File: config.mk
export PLATFORM = asap7
export DESIGN_NAME = fetch_seq
export DESIGN_NICKNAME = d
export VERILOG_FILES = /design/src/rtl/fetch_pkg.sv /design/src/rtl/wait_cnt.sv /design/src/rtl/fetch_seq.sv
export SDC_FILE = /design/constraint.sdc
export NUM_CORES = 1
export LEC_CHECK = 0
export BUFFER_PORTS_ARGS = -buffer_cell BUFx2_ASAP7_75t_R
export CELL_PAD_IN_SITES_DETAIL_PLACEMENT = 1
export CELL_PAD_IN_SITES_GLOBAL_PLACEMENT = 2
export CORE_MARGIN = 2
export CORE_UTILIZATION = 36
export CORNER = WC
export DETAILED_ROUTE_END_ITERATION = 16
export PLACE_DENSITY_LB_ADDON = 0.1
export SYNTH_ARGS = -nofsm -noshare
export SYNTH_HDL_FRONTEND = slang
export SYNTH_SLANG_ARGS = --single-unit
export TNS_END_PERCENT = 1
File: constraint.sdc
# times in ps, capacitances in fF
create_clock -name clk -period 634 [get_ports clk]
set_clock_uncertainty 20 [all_clocks]
set_input_delay 126.8 -clock clk [delete_from_list [all_inputs] [get_ports clk]]
set_output_delay 126.8 -clock clk [all_outputs]
set_load 2 [all_outputs]
File: src/rtl/fetch_pkg.sv
// Shared opcode, state and instruction-field definitions for the fetch sequencer.
package fetch_pkg;

  localparam logic [3:0] OP_NOP  = 4'h0;
  localparam logic [3:0] OP_LD   = 4'h1;
  localparam logic [3:0] OP_ST   = 4'h2;
  localparam logic [3:0] OP_JMP  = 4'h3;
  localparam logic [3:0] OP_JZ   = 4'h4;
  localparam logic [3:0] OP_HALT = 4'hF;

  localparam logic [2:0] S_IDLE   = 3'd0;
  localparam logic [2:0] S_FETCH  = 3'd1;
  localparam logic [2:0] S_DECODE = 3'd2;
  localparam logic [2:0] S_OPER   = 3'd3;
  localparam logic [2:0] S_HALT   = 3'd4;

  function automatic logic [3:0] op_field(input logic [7:0] word);
    return word[7:4];
  endfunction

  function automatic logic [3:0] opnd_field(input logic [7:0] word);
    return word[3:0];
  endfunction

endpackage

File: src/rtl/wait_cnt.sv
// Wait-state counter shared by FETCH and OPER; wraps to zero after LAST.
module wait_cnt #(
  parameter int unsigned WAIT_W = 3,
  parameter int unsigned LAST   = 3
) (
  input  logic clk_i,
  input  logic rst_i,
  input  logic clr_i,
  input  logic en_i,
  output logic tc_o,
  output logic tc_nxt_o
);

  localparam logic [WAIT_W-1:0] LAST_C = WAIT_W'(LAST);

  logic [WAIT_W-1:0] cnt_q, cnt_d;

  // next count: clear, advance with wrap, or hold
  always_comb begin
    cnt_d = cnt_q;
    if (clr_i) begin
      cnt_d = '0;
    end else if (en_i) begin
      cnt_d = (cnt_q == LAST_C) ? '0 : cnt_q + WAIT_W'(1);
    end else begin
      cnt_d = cnt_q;
    end
  end

  // count register
  always_ff @(posedge clk_i) begin
    if (rst_i) begin
      cnt_q <= '0;
    end else begin
      cnt_q <= cnt_d;
    end
  end

  assign tc_o     = (cnt_q == LAST_C);
  // lets the owner register a pulse that lines up with the terminal cycle
  assign tc_nxt_o = (cnt_d == LAST_C);

endmodule

File: src/rtl/fetch_seq.sv
// Instruction-fetch sequencer: owns pc/ir, decodes the tiny ISA and paces the
// address pipeline with wait states before each fetch and operand access.
module fetch_seq
  import fetch_pkg::*;
#(
  parameter int unsigned ADDR_LAT = 3,
  parameter int unsigned MEM_LAT  = 1,
  parameter int unsigned WAIT_W   = 3
) (
  input  logic       clk,
  input  logic       rst,
  input  logic       run,
  input  logic [7:0] instr,
  input  logic       zero,
  output logic [3:0] D0,
  output logic [3:0] D1,
  output logic       Ctl,
  output logic       rd_stb,
  output logic       wr_stb,
  output logic       halted,
  output logic [3:0] pc
);

  localparam int unsigned N = ADDR_LAT + MEM_LAT;

  logic [2:0] state_q, state_d;
  logic [3:0] pc_q, pc_d;
  logic [7:0] ir_q, ir_d;
  logic       ctl_q, ctl_d;
  logic       rd_q, rd_d;
  logic       wr_q, wr_d;
  logic       halted_q, halted_d;
  logic       cnt_clr, cnt_en, cnt_tc, cnt_tc_nxt;
  logic [3:0] op;

  assign op = op_field(ir_q);

  wait_cnt #(
    .WAIT_W (WAIT_W),
    .LAST   (N - 1)
  ) u_wait_cnt (
    .clk_i    (clk),
    .rst_i    (rst),
    .clr_i    (cnt_clr),
    .en_i     (cnt_en),
    .tc_o     (cnt_tc),
    .tc_nxt_o (cnt_tc_nxt)
  );

  // sequencing FSM with pc/ir updates
  always_comb begin
    state_d = state_q;
    pc_d    = pc_q;
    ir_d    = ir_q;
    cnt_clr = 1'b0;
    cnt_en  = 1'b0;
    case (state_q)
      S_IDLE: begin
        cnt_clr = 1'b1;
        if (run) state_d = S_FETCH;
        else     state_d = S_IDLE;
      end
      S_FETCH: begin
        cnt_en = 1'b1;
        if (cnt_tc) begin
          ir_d    = instr;
          pc_d    = pc_q + 4'd1;
          state_d = S_DECODE;
        end else begin
          state_d = S_FETCH;
        end
      end
      S_DECODE: begin
        cnt_clr = 1'b1;
        case (op)
          OP_NOP:  state_d = S_FETCH;
          OP_JMP: begin
            pc_d    = opnd_field(ir_q);
            state_d = S_FETCH;
          end
          OP_JZ: begin
            if (zero) pc_d = opnd_field(ir_q);
            else      pc_d = pc_q;
            state_d = S_FETCH;
          end
          OP_LD, OP_ST: state_d = S_OPER;
          OP_HALT:      state_d = S_HALT;
          default:      state_d = S_FETCH;
        endcase
      end
      S_OPER: begin
        cnt_en = 1'b1;
        if (cnt_tc) state_d = S_FETCH;
        else        state_d = S_OPER;
      end
      S_HALT: begin
        cnt_clr = 1'b1;
        state_d = S_HALT;
      end
      default: begin
        cnt_clr = 1'b1;
        state_d = S_IDLE;
      end
    endcase
  end

  // outputs are decoded from the next state so they arrive with state entry
  always_comb begin
    ctl_d    = (state_d == S_OPER);
    halted_d = (state_d == S_HALT);
    rd_d     = (state_d == S_OPER) && cnt_tc_nxt && (op == OP_LD);
    wr_d     = (state_d == S_OPER) && cnt_tc_nxt && (op == OP_ST);
  end

  // state and output registers
  always_ff @(posedge clk) begin
    if (rst) begin
      state_q  <= S_IDLE;
      pc_q     <= 4'd0;
      ir_q     <= 8'd0;
      ctl_q    <= 1'b0;
      rd_q     <= 1'b0;
      wr_q     <= 1'b0;
      halted_q <= 1'b0;
    end else begin
      state_q  <= state_d;
      pc_q     <= pc_d;
      ir_q     <= ir_d;
      ctl_q    <= ctl_d;
      rd_q     <= rd_d;
      wr_q     <= wr_d;
      halted_q <= halted_d;
    end
  end

  assign D0     = pc_q;
  assign pc     = pc_q;
  assign D1     = opnd_field(ir_q);
  assign Ctl    = ctl_q;
  assign rd_stb = rd_q;
  assign wr_stb = wr_q;
  assign halted = halted_q;

endmodule
==> summary.txt, run 1 <==
Critical path
  • Crit path DAT: 508 ps
  • RR Startpoint: u_wait_cnt.cnt_q[0]
  • Register-to-Register Path Depth: 5
  • Critical-path top delay cell: OR4x1
  • Crit path max fanout: 21
  • Top delay family on crit path: simple AND/OR/NAND/NOR gates
  • Setup crit start kind: flop
  • CP startpoint: u_wait_cnt.cnt_q[0]
  • Crit path top cell by count: NAND2x1
  • Worst path depth: 5
  • Cell Chain, Critical Path: NOR2x2 > NAND2x1 > OR4x1 > NAND2x1 > AO32x1
  • CP Class: flop to flop
  • Worst stage delay on the critical path: 143 ps
  • CP endpoint kind: flop
  • Critical Path RT: approximately 660 ps
  • CP Buf/Inv Count: 0

Hold path
  • Hold Startpoint: rst
  • Hold Path Class: input pin to flop
  • Worst Hold Depth: 2

Synth
  • Xor/xnor cell area share of the yosys netlist: 0.0106
  • Ys async rst share: 0
  • Synth cell count leaders: 21 x BUFx2, 21 x DFFHQNx1, 18 x INVx1
  • Yosys top cell by area: DFFHQNx1
  • Compound-gate portion of the synthesized area: 0.217
  • Adder-Cell Fraction of Synth Area: 0
  • Distinct cells, synth: 26
  • Synth Register Bits: 21
  • Ys Warns: 1
  • Post-Syn Area per Cell: between 0.1 and 0.15 um2
  • Top cells by area, synth: DFFHQNx1 37%, BUFx2 9.2%, OA211x2 7.0%
  • Largest family of logic cells by synthesized area: simple AND/OR/NAND/NOR gates
  • Syn_nets: 149
  • Mapped Cells: ~140
  • Sequential fraction of the synthesis area: 0.370
  • Post-synthesis simple-gate area fraction: 0.232
  • Share of the synthesized area in the top cell type: 0.370
  • Mapped Area: 16.6 um2
  • Ys flop type: DFFHQNx1

Clock tree
  • CTS sink count: 21
  • TritonCTS Buffers: 3
  • Clock slew at reported path FFs: 55 ps
  • Post-CTS Hold Buffers: 0
  • # Post-CTS Setup Buffers: 0
  • CTS max path bufs: 2
  • Clock latency on the worst-skew pair: 70 ps
  • CTS tree: built
  • H-Tree Depth: 1
  • CTS Root Cell: BUFx2
  • # resized after CTS: 0

Pwr
  • PwrDens: 2650 mW/mm2
  • Leak: 245 nW
  • Peak supply drop: 571 uV

Run
  • Max_cap viols: 0

Finish
  • # diodes: 0
  • Fin nets: 157
  • Non-filler cells in the finished layout: 192
  • Ratio of cells with drive above 1 in the final layout: 0.382
  • Layout area overhead: 10.6%

STA
  • RSZ-0062 raised after global routing: false
  • Slew of the pin with the lowest slew margin: 245 ps
  • Slew Limit Fails: 0
  • Final setup TNS: 0 ps
  • Setup ws final: between 150 and 200 ps
  • Fmax: 2090 MHz
  • Slew Limit Headroom: 0.233
  • Final min period: 479 ps
  • Endpoints failing hold: 0
  • Tcrit/Tclk final: 0.756
  • Setup Viol. Count Final: 0

Routing
  • # DRC: 0
  • Via count: 1146
  • Initial drt markers: 27
  • Detail Route Antenna Nets: 0
  • First-pass DRT Iterations: 2
  • DR vias/cell: 5.97
  • Drt wl/cell: 1.72 um
  • Routed WL: ~330 um

Place
  • Setup WS pre-CTS: approximately 160 ps
  • IO buf count: 27
  • Cell count after placement: 188
  • Gpl congestion: 0.507
  • Hpwl dp: between 200 and 300 um

Floorplan
  • DIE HEIGHT: 10.8 um
  • Initial core utilization: 0.382
  • Row count: 24
  • Die ar.: 116 um2
  • Io pins: 28
  • Die X: 10.8 um
  • CORE AREA: 43.4 um2

Global routing
  • GRT overflow: 0
  • Largest net degree at the start of global routing: 22
  • GRT Total Usage: 0.0370
  • Number of global-route vias before repair: 1105
  • First-pass GRT wire length: ~540 um

Run status
  • Status: completed
worst register-to-register path: cells and delay by family, from the launching register on:
| kind | cells | stage delay, ps |
|---|---|---|
| compound gates | 1 | 50 |
| flops | 1 | 120 |
| simple gates | 4 | 269 |
area by class of cell:
type                    count  area (um2)
multi-input cells          72        7.61
fillers                   296        25.1
clock buffers               4       0.292
repair buffers             27        1.97
well taps                  48        1.40
flip-flops and latches     21        6.12
inverters                  20       0.919
routing by layer:
metal	GRT usage	routed length, um	up-vias
M1	-	-	466
M2	0.0844	144	609
M3	0.0630	139	57
M4	0.0216	38	14
M5	0.0127	8	0
M6	0	0	0
M7	0	0	-
per-stage QoR:
| stage | util | power [mW] | area (um2) | hold WS (ps) |
|---|---|---|---|---|
| 2_1_floorplan | - | 0.0345 | 16.6 | 74.4 |
| 3_3_place_gp | 0.415 | 0.0357 | 18.0 | 81.0 |
| 3_5_place_dp | 0.415 | 0.0357 | 18.0 | 81.4 |
| 4_1_cts | 0.422 | 0.0490 | 18.3 | 55.5 |
| 5_1_grt | 0.422 | 0.0501 | 18.3 | 56.3 |
| 6_report | 0.422 | 0.0486 | 18.3 | 58.2 |
cell usage in the layout (no fill, tap or decap), drive strengths merged, types with 2 or more instances in the layout:
cell    Yosys  routed
DFFHQN     21      21
OA21        5       5
AND3        7       7
AND5        2       2
AND2        4       4
AO22        4       4
AO21        3       3
OAI21       2       2
BUF        24      31
AO32        6       6
NAND2      10      10
OR4         3       3
AND4        4       4
NOR2        7       7
OA211      10      10
OR3         2       2
INV        20      20
where the power goes:
part           internal, mW  leakage (nW)  switching [mW]
Combinational       0.00148           188         0.00122
Clock               0.00501          3.77         0.00922
Sequential           0.0309          53.1        0.000505
Total                0.0374           245          0.0109
path summary, 6_finish.rpt:
kind,to,slack [ps]
worst max-delay path,D0[3],155
worst min-delay path,D0[0],58
worst max register to register,D0[3],155
worst min register to register,D0[0],80
cell families (layout without fill, tap and decap cells):
group	after synthesis	in the layout
and+or+nand+nor	40	40
DFF	21	21
AOI/OAI and AO/OA	31	31
buffers and inverters	44	51
xor gates and xnor gates	1	1
state kept, by name, indices dropped and copies added, names as in the netlist:
signal            flops
ir_q                  8
D0                    4
state_q               3
u_wait_cnt.cnt_q      3
Ctl                   1
rd_stb                1
wr_stb                1
Power figures use the tool's default switching activity.
==> run 2: changes to the inputs <==
Settings changed: ABC_AREA set to 1, CORE_UTILIZATION 36 to 32.
Clock period 634 ps to 390 ps, I/O delays scaled along.
==> summary.txt, run 2 <==
Run status
  • Status: completed

Floorplan
  • Row count: 28
  • Die ar.: 140 um2
  • Initial core utilization: 0.334
  • Io pins: 28
  • Die X: roughly 12 um
  • CORE AREA: 58.8 um2
  • DIE HEIGHT: 11.8 um

STA
  • Tcrit/Tclk final: 0.959
  • Setup ws final: 15.8 ps
  • Setup Viol. Count Final: 0
  • Slew of the pin with the lowest slew margin: 96.8 ps
  • Slew Limit Headroom: 0.698
  • Min Hold Slack: approximately 11 ps
  • Final setup TNS: 0 ps
  • Final min period: 374 ps
  • Endpoints failing hold: 0
  • Slew Limit Fails: 0
  • RSZ-0062 raised after global routing: false
  • Fmax: 2670 MHz

Synth
  • Syn_nets: 165
  • Top-count cell post-synth: DFFHQNx1
  • Share of the synthesized area in the top cell type: 0.312
  • Ys async rst share: 0
  • Synth Register Bits: 21
  • Distinct cells, synth: 22
  • Top cells by area, synth: DFFHQNx1 31%, OAI21x1 10%, NAND2x1 8.0%
  • Yosys top cell by area: DFFHQNx1
  • Ys flop type: DFFHQNx1
  • Mapped Cells: approximately 150
  • Synth cell count leaders: 21 x DFFHQNx1, 20 x INVx1, 18 x NAND2x1
  • Sequential fraction of the synthesis area: 0.312
  • Ys Warns: 1
  • Post-Syn Area per Cell: around 0.13 um2
  • Mapped Area: around 20 um2

Critical path
  • Worst stage delay on the critical path: 132 ps
  • Crit path DAT: 405 ps
  • CP endpoint kind: flop
  • Setup crit start kind: flop
  • Crit path max fanout: 12
  • Worst path depth: 6
  • Top delay family on crit path: flip-flops
  • Register-to-Register Path Depth: 6
  • Critical-path top delay cell: DFFHQNx2
  • CP Class: flop to flop
  • CP Buf/Inv Count: 2
  • Cell Chain, Critical Path: INVx4 > NOR3x2 > NAND2x2 > BUFx6f > OAI21x1 > AOI21x1
  • Critical Path RT: between 400 and 500 ps

Routing
  • M4 routed WL: 27 um
  • Initial drt markers: 15
  • # DRC: 0
  • M2 WL: 157 um
  • Routed WL: 348 um
  • Drt wl/cell: 1.48 um
  • Routed wl M3: 151 um
  • First-pass DRT Iterations: 2
  • DR vias/cell: 5.01
  • Detail Route Antenna Nets: 0
  • Via count: 1178

Clock tree
  • Clock slew at reported path FFs: about 58 ps
  • Clock latency on the worst-skew pair: 70 ps
  • CTS max path bufs: 2
  • Post-CTS Hold Buffers: 0
  • TritonCTS Buffers: 3
  • # Post-CTS Setup Buffers: 0
  • # resized after CTS: 1
  • H-Tree Depth: 1
  • CTS tree: built
  • CTS Root Cell: BUFx2
  • CTS sink count: 21

Finish
  • Most frequent cells in the layout: 37 x BUFx2, 20 x DFFHQNx1, 20 x INVx1
  • Multi-input logic area: 10.7 um2
  • Fill cell count: ~380
  • Ratio of cells with drive above 1 in the final layout: 0.352
  • Number of flip-flops in the largest register: 8
  • Layout area overhead: 14.9%
  • Cell area after layout: 22.5 um2
  • Sequential cell area: 6.14 um2
  • Util after Layout: 0.383
  • Largest Register: ir_q
  • Non-filler cells in the finished layout: 235
  • Commonest non-fill, non-tap cell in the layout: BUFx2
  • # diodes: 0
  • Fin nets: 192

Pwr
  • Overall Power: between 0.08 and 0.09 mW
  • Peak supply drop: 829 uV
  • Leak: 294 nW
  • PwrDens: 3720 mW/mm2

Hold path
  • Hold Path Class: input pin to flop
  • Worst Hold Depth: 3

Place
  • Cell count after placement: 231
  • Gpl congestion: 0.539
  • Placed Area: 22.2 um2
  • IO buf count: 27
  • Setup WS pre-CTS: 3.29 ps
  • Hpwl dp: 299 um

Global routing
  • GRT overflow: 0
  • Largest net degree at the start of global routing: 15
  • First-pass GRT wire length: 603 um
  • Number of global-route vias before repair: between 1k and 1.5k
  • GRT Total Usage: 0.0334

Run
  • Max_cap viols: 0
-- run 2: changes by cell type after synthesis, moves of 5 or more --
cell,before,now
OAI21x1,2,17
BUFx2,21,9
AOI21x1,0,13
AND3x1,6,1
OA211x2,10,0
NAND2x1,10,18
NOR2x1,6,17
AO32x1,6,0
-- run 2: worst register-to-register path, stage by stage, from the launching register on --
cell and delay (ps):
DFFHQNx2 132, INVx4 33, NOR3x2 29, NAND2x2 45, BUFx6f 53, OAI21x1 22
AOI21x1 23
-- run 2: kinds of logic (layout without fill, tap and decap cells) --
family	count (synthesis)	after routing	share of synthesized area
AOI/OAI and AO/OA	33	33	0.194
and+or+nand+nor	61	61	0.335
xor gates and xnor gates	2	2	0.0164
DFF	21	21	0.312
buffers and inverters	36	62	0.143
-- run 2: worst paths after layout --
check / end / slack (ps) / start
hold reg to reg: ir_q[3] / 57 / ir_q[3]
setup reg to reg: ir_q[1] / 16 / state_q[2]
hold / removal: ir_q[0] / 11 / instr[0]
setup / recovery: ir_q[1] / 16 / state_q[2]
-- run 2: metal layers --
layer,up-vias,part of all wire,global-route usage
M4,16,0.078,0.0176
M1,521,-,-
M5,0,0.032,0.00920
M3,37,0.43,0.0598
M7,-,0,0
M6,0,0,0
M2,604,0.45,0.0769
-- run 2: cell type report --
cell class / instances / area share
flip-flops and latches: 21 / 0.272
well taps: 56 / 0.0724
clock buffers: 4 / 0.0129
repair buffers: 36 / 0.121
inverters: 22 / 0.0472
multi-input cells: 96 / 0.474
-- run 2: power breakdown --
group	switching, mW	internal (mW)
Sequential	0.000411	0.0503
Clock	0.0154	0.00815
Combinational	0.00544	0.00375
==> run 3: changes to the inputs <==
Settings changed: CORE_UTILIZATION 32 to 40, CTS_BUF_LIST set to BUFx4_ASAP7_75t_R.
Clock period 390 ps to 450 ps, I/O delays scaled along.
==> summary.txt, run 3 (synthesis gave the netlist of run 2 again) <==
Hold path
  • Hold Path Class: input pin to flop
  • Hold Startpoint: instr[6]

Routing
  • DR vias/cell: 5.32
  • Routed WL: 343 um
  • Detail Route Antenna Nets: 0
  • # DRC: 0
  • Via count: between 1k and 1.5k
  • First-pass DRT Iterations: 2
  • Drt wl/cell: about 1.5 um
  • Initial drt markers: 27

Finish
  • Ratio of cells with drive above 1 in the final layout: 0.331
  • Number of flip-flops in the largest register: 8
  • Most frequent cells in the layout: 30 x BUFx2, 21 x DFFHQNx1, 20 x INVx1
  • Layout area overhead: 12.6%
  • Largest Register: ir_q
  • Util after Layout: 0.473
  • Commonest non-fill, non-tap cell in the layout: BUFx2
  • # diodes: 0
  • Fin nets: 188

Clock tree
  • Clock slew at reported path FFs: between 30 and 40 ps
  • # Post-CTS Setup Buffers: 0
  • TritonCTS Buffers: 3
  • H-Tree Depth: 1
  • # resized after CTS: 0
  • CTS sink count: 21
  • CTS tree: built
  • Clock latency on the worst-skew pair: 76 ps
  • CTS Root Cell: BUFx4
  • Post-CTS Hold Buffers: 0
  • CTS max path bufs: 2

Global routing
  • First-pass GRT wire length: 580 um
  • Largest net degree at the start of global routing: 13
  • GRT Total Usage: 0.0365
  • GRT overflow: 0
  • M2 GRT Util: 0.0740
  • M3 GRT Util: 0.0727
  • Top Usage Layer GRT: M2
  • GR M4 Demand/Resource: 0.0203
  • Number of global-route vias before repair: 1237

Pwr
  • Peak supply drop: between 800 and 900 uV
  • Leak: 288 nW
  • PwrDens: 3430 mW/mm2

STA
  • Final setup TNS: 0 ps
  • Slew Limit Headroom: 0.533
  • Tcrit/Tclk final: 0.913
  • Final min period: 411 ps
  • RSZ-0062 raised after global routing: false
  • Setup Viol. Count Final: 0
  • Slew of the pin with the lowest slew margin: roughly 150 ps
  • Slew Limit Fails: 0
  • Fmax: 2430 MHz
  • Endpoints failing hold: 0

Floorplan
  • Initial core utilization: 0.420
  • CORE AREA: 46.7 um2
  • DIE HEIGHT: approximately 11 um
  • Io pins: 28
  • Row count: 25
  • Die X: roughly 11 um
  • Die ar.: 121 um2

Critical path
  • Critical Path RT: about 340 ps
  • CP Class: flop to output pin
  • CP startpoint: state_q[2]
  • Crit path max fanout: 6
  • Crit path DAT: 301 ps
  • Setup crit start kind: flop
  • RR Startpoint: state_q[0]
  • R2R setup slack: roughly 49 ps
  • CP endpoint kind: output pin

Run
  • Max_cap viols: 0

Place
  • Hpwl dp: 308 um
  • IO buf count: 27
  • Gpl congestion: 0.533

Run status
  • Status: completed
run 3: final timing paths:
| path | end | cells past startpoint |
|---|---|---|
| max | halted | 2 |
| min | ir_q[6] | 3 |
| max reg2reg | D0[0] | 6 |
| min reg2reg | ir_q[2] | 1 |
run 3: worst max-delay path, cell delays in order, from the launching register on:
cell	delay, ps
DFFHQNx1	141
INVx4	40
BUFx2	44
run 3: area by class of cell:
| class | instances | area (um2) |
|---|---|---|
| Clock inverter | 1 | 0.0583 |
| Tap cell | 50 | 1.46 |
| Multi-Input combinational cell | 96 | 10.7 |
| Clock buffer | 3 | 0.306 |
| Fill cell | 328 | 24.6 |
| Inverter | 22 | 1.06 |
| Timing Repair Buffer | 32 | 2.39 |
| Sequential cell | 21 | 6.12 |
run 3: metrics by stage:
stage,power [mW],cell area [um2],hold WS [ps],instances,setup slack (ps)
2_1_floorplan,0.0530,19.6,55.4,153,94.1
3_3_place_gp,0.0539,21.7,57.4,221,56.5
3_5_place_dp,0.0540,21.7,58.8,221,52.2
4_1_cts,0.0764,22.1,21.0,225,36.9
5_1_grt,0.0783,22.1,19.3,225,26.9
6_report,0.0758,22.1,20.8,225,39.0
run 3: power breakdown:
group | internal (mW) | total [mW] | switching (mW)
sequential | 0.0437 | 0.0448 | 0.000990
clock | 0.00991 | 0.0236 | 0.0137
combinational | 0.00310 | 0.00734 | 0.00401
run 3: routing by layer:
| layer | vias to the layer above | wire, um |
|---|---|---|
| M3 | 34 | 164 |
| M7 | - | 0 |
| M4 | 16 | 26 |
| M6 | 0 | 0 |
| M1 | 513 | - |
| M5 | 0 | 10 |
| M2 | 634 | 141 |
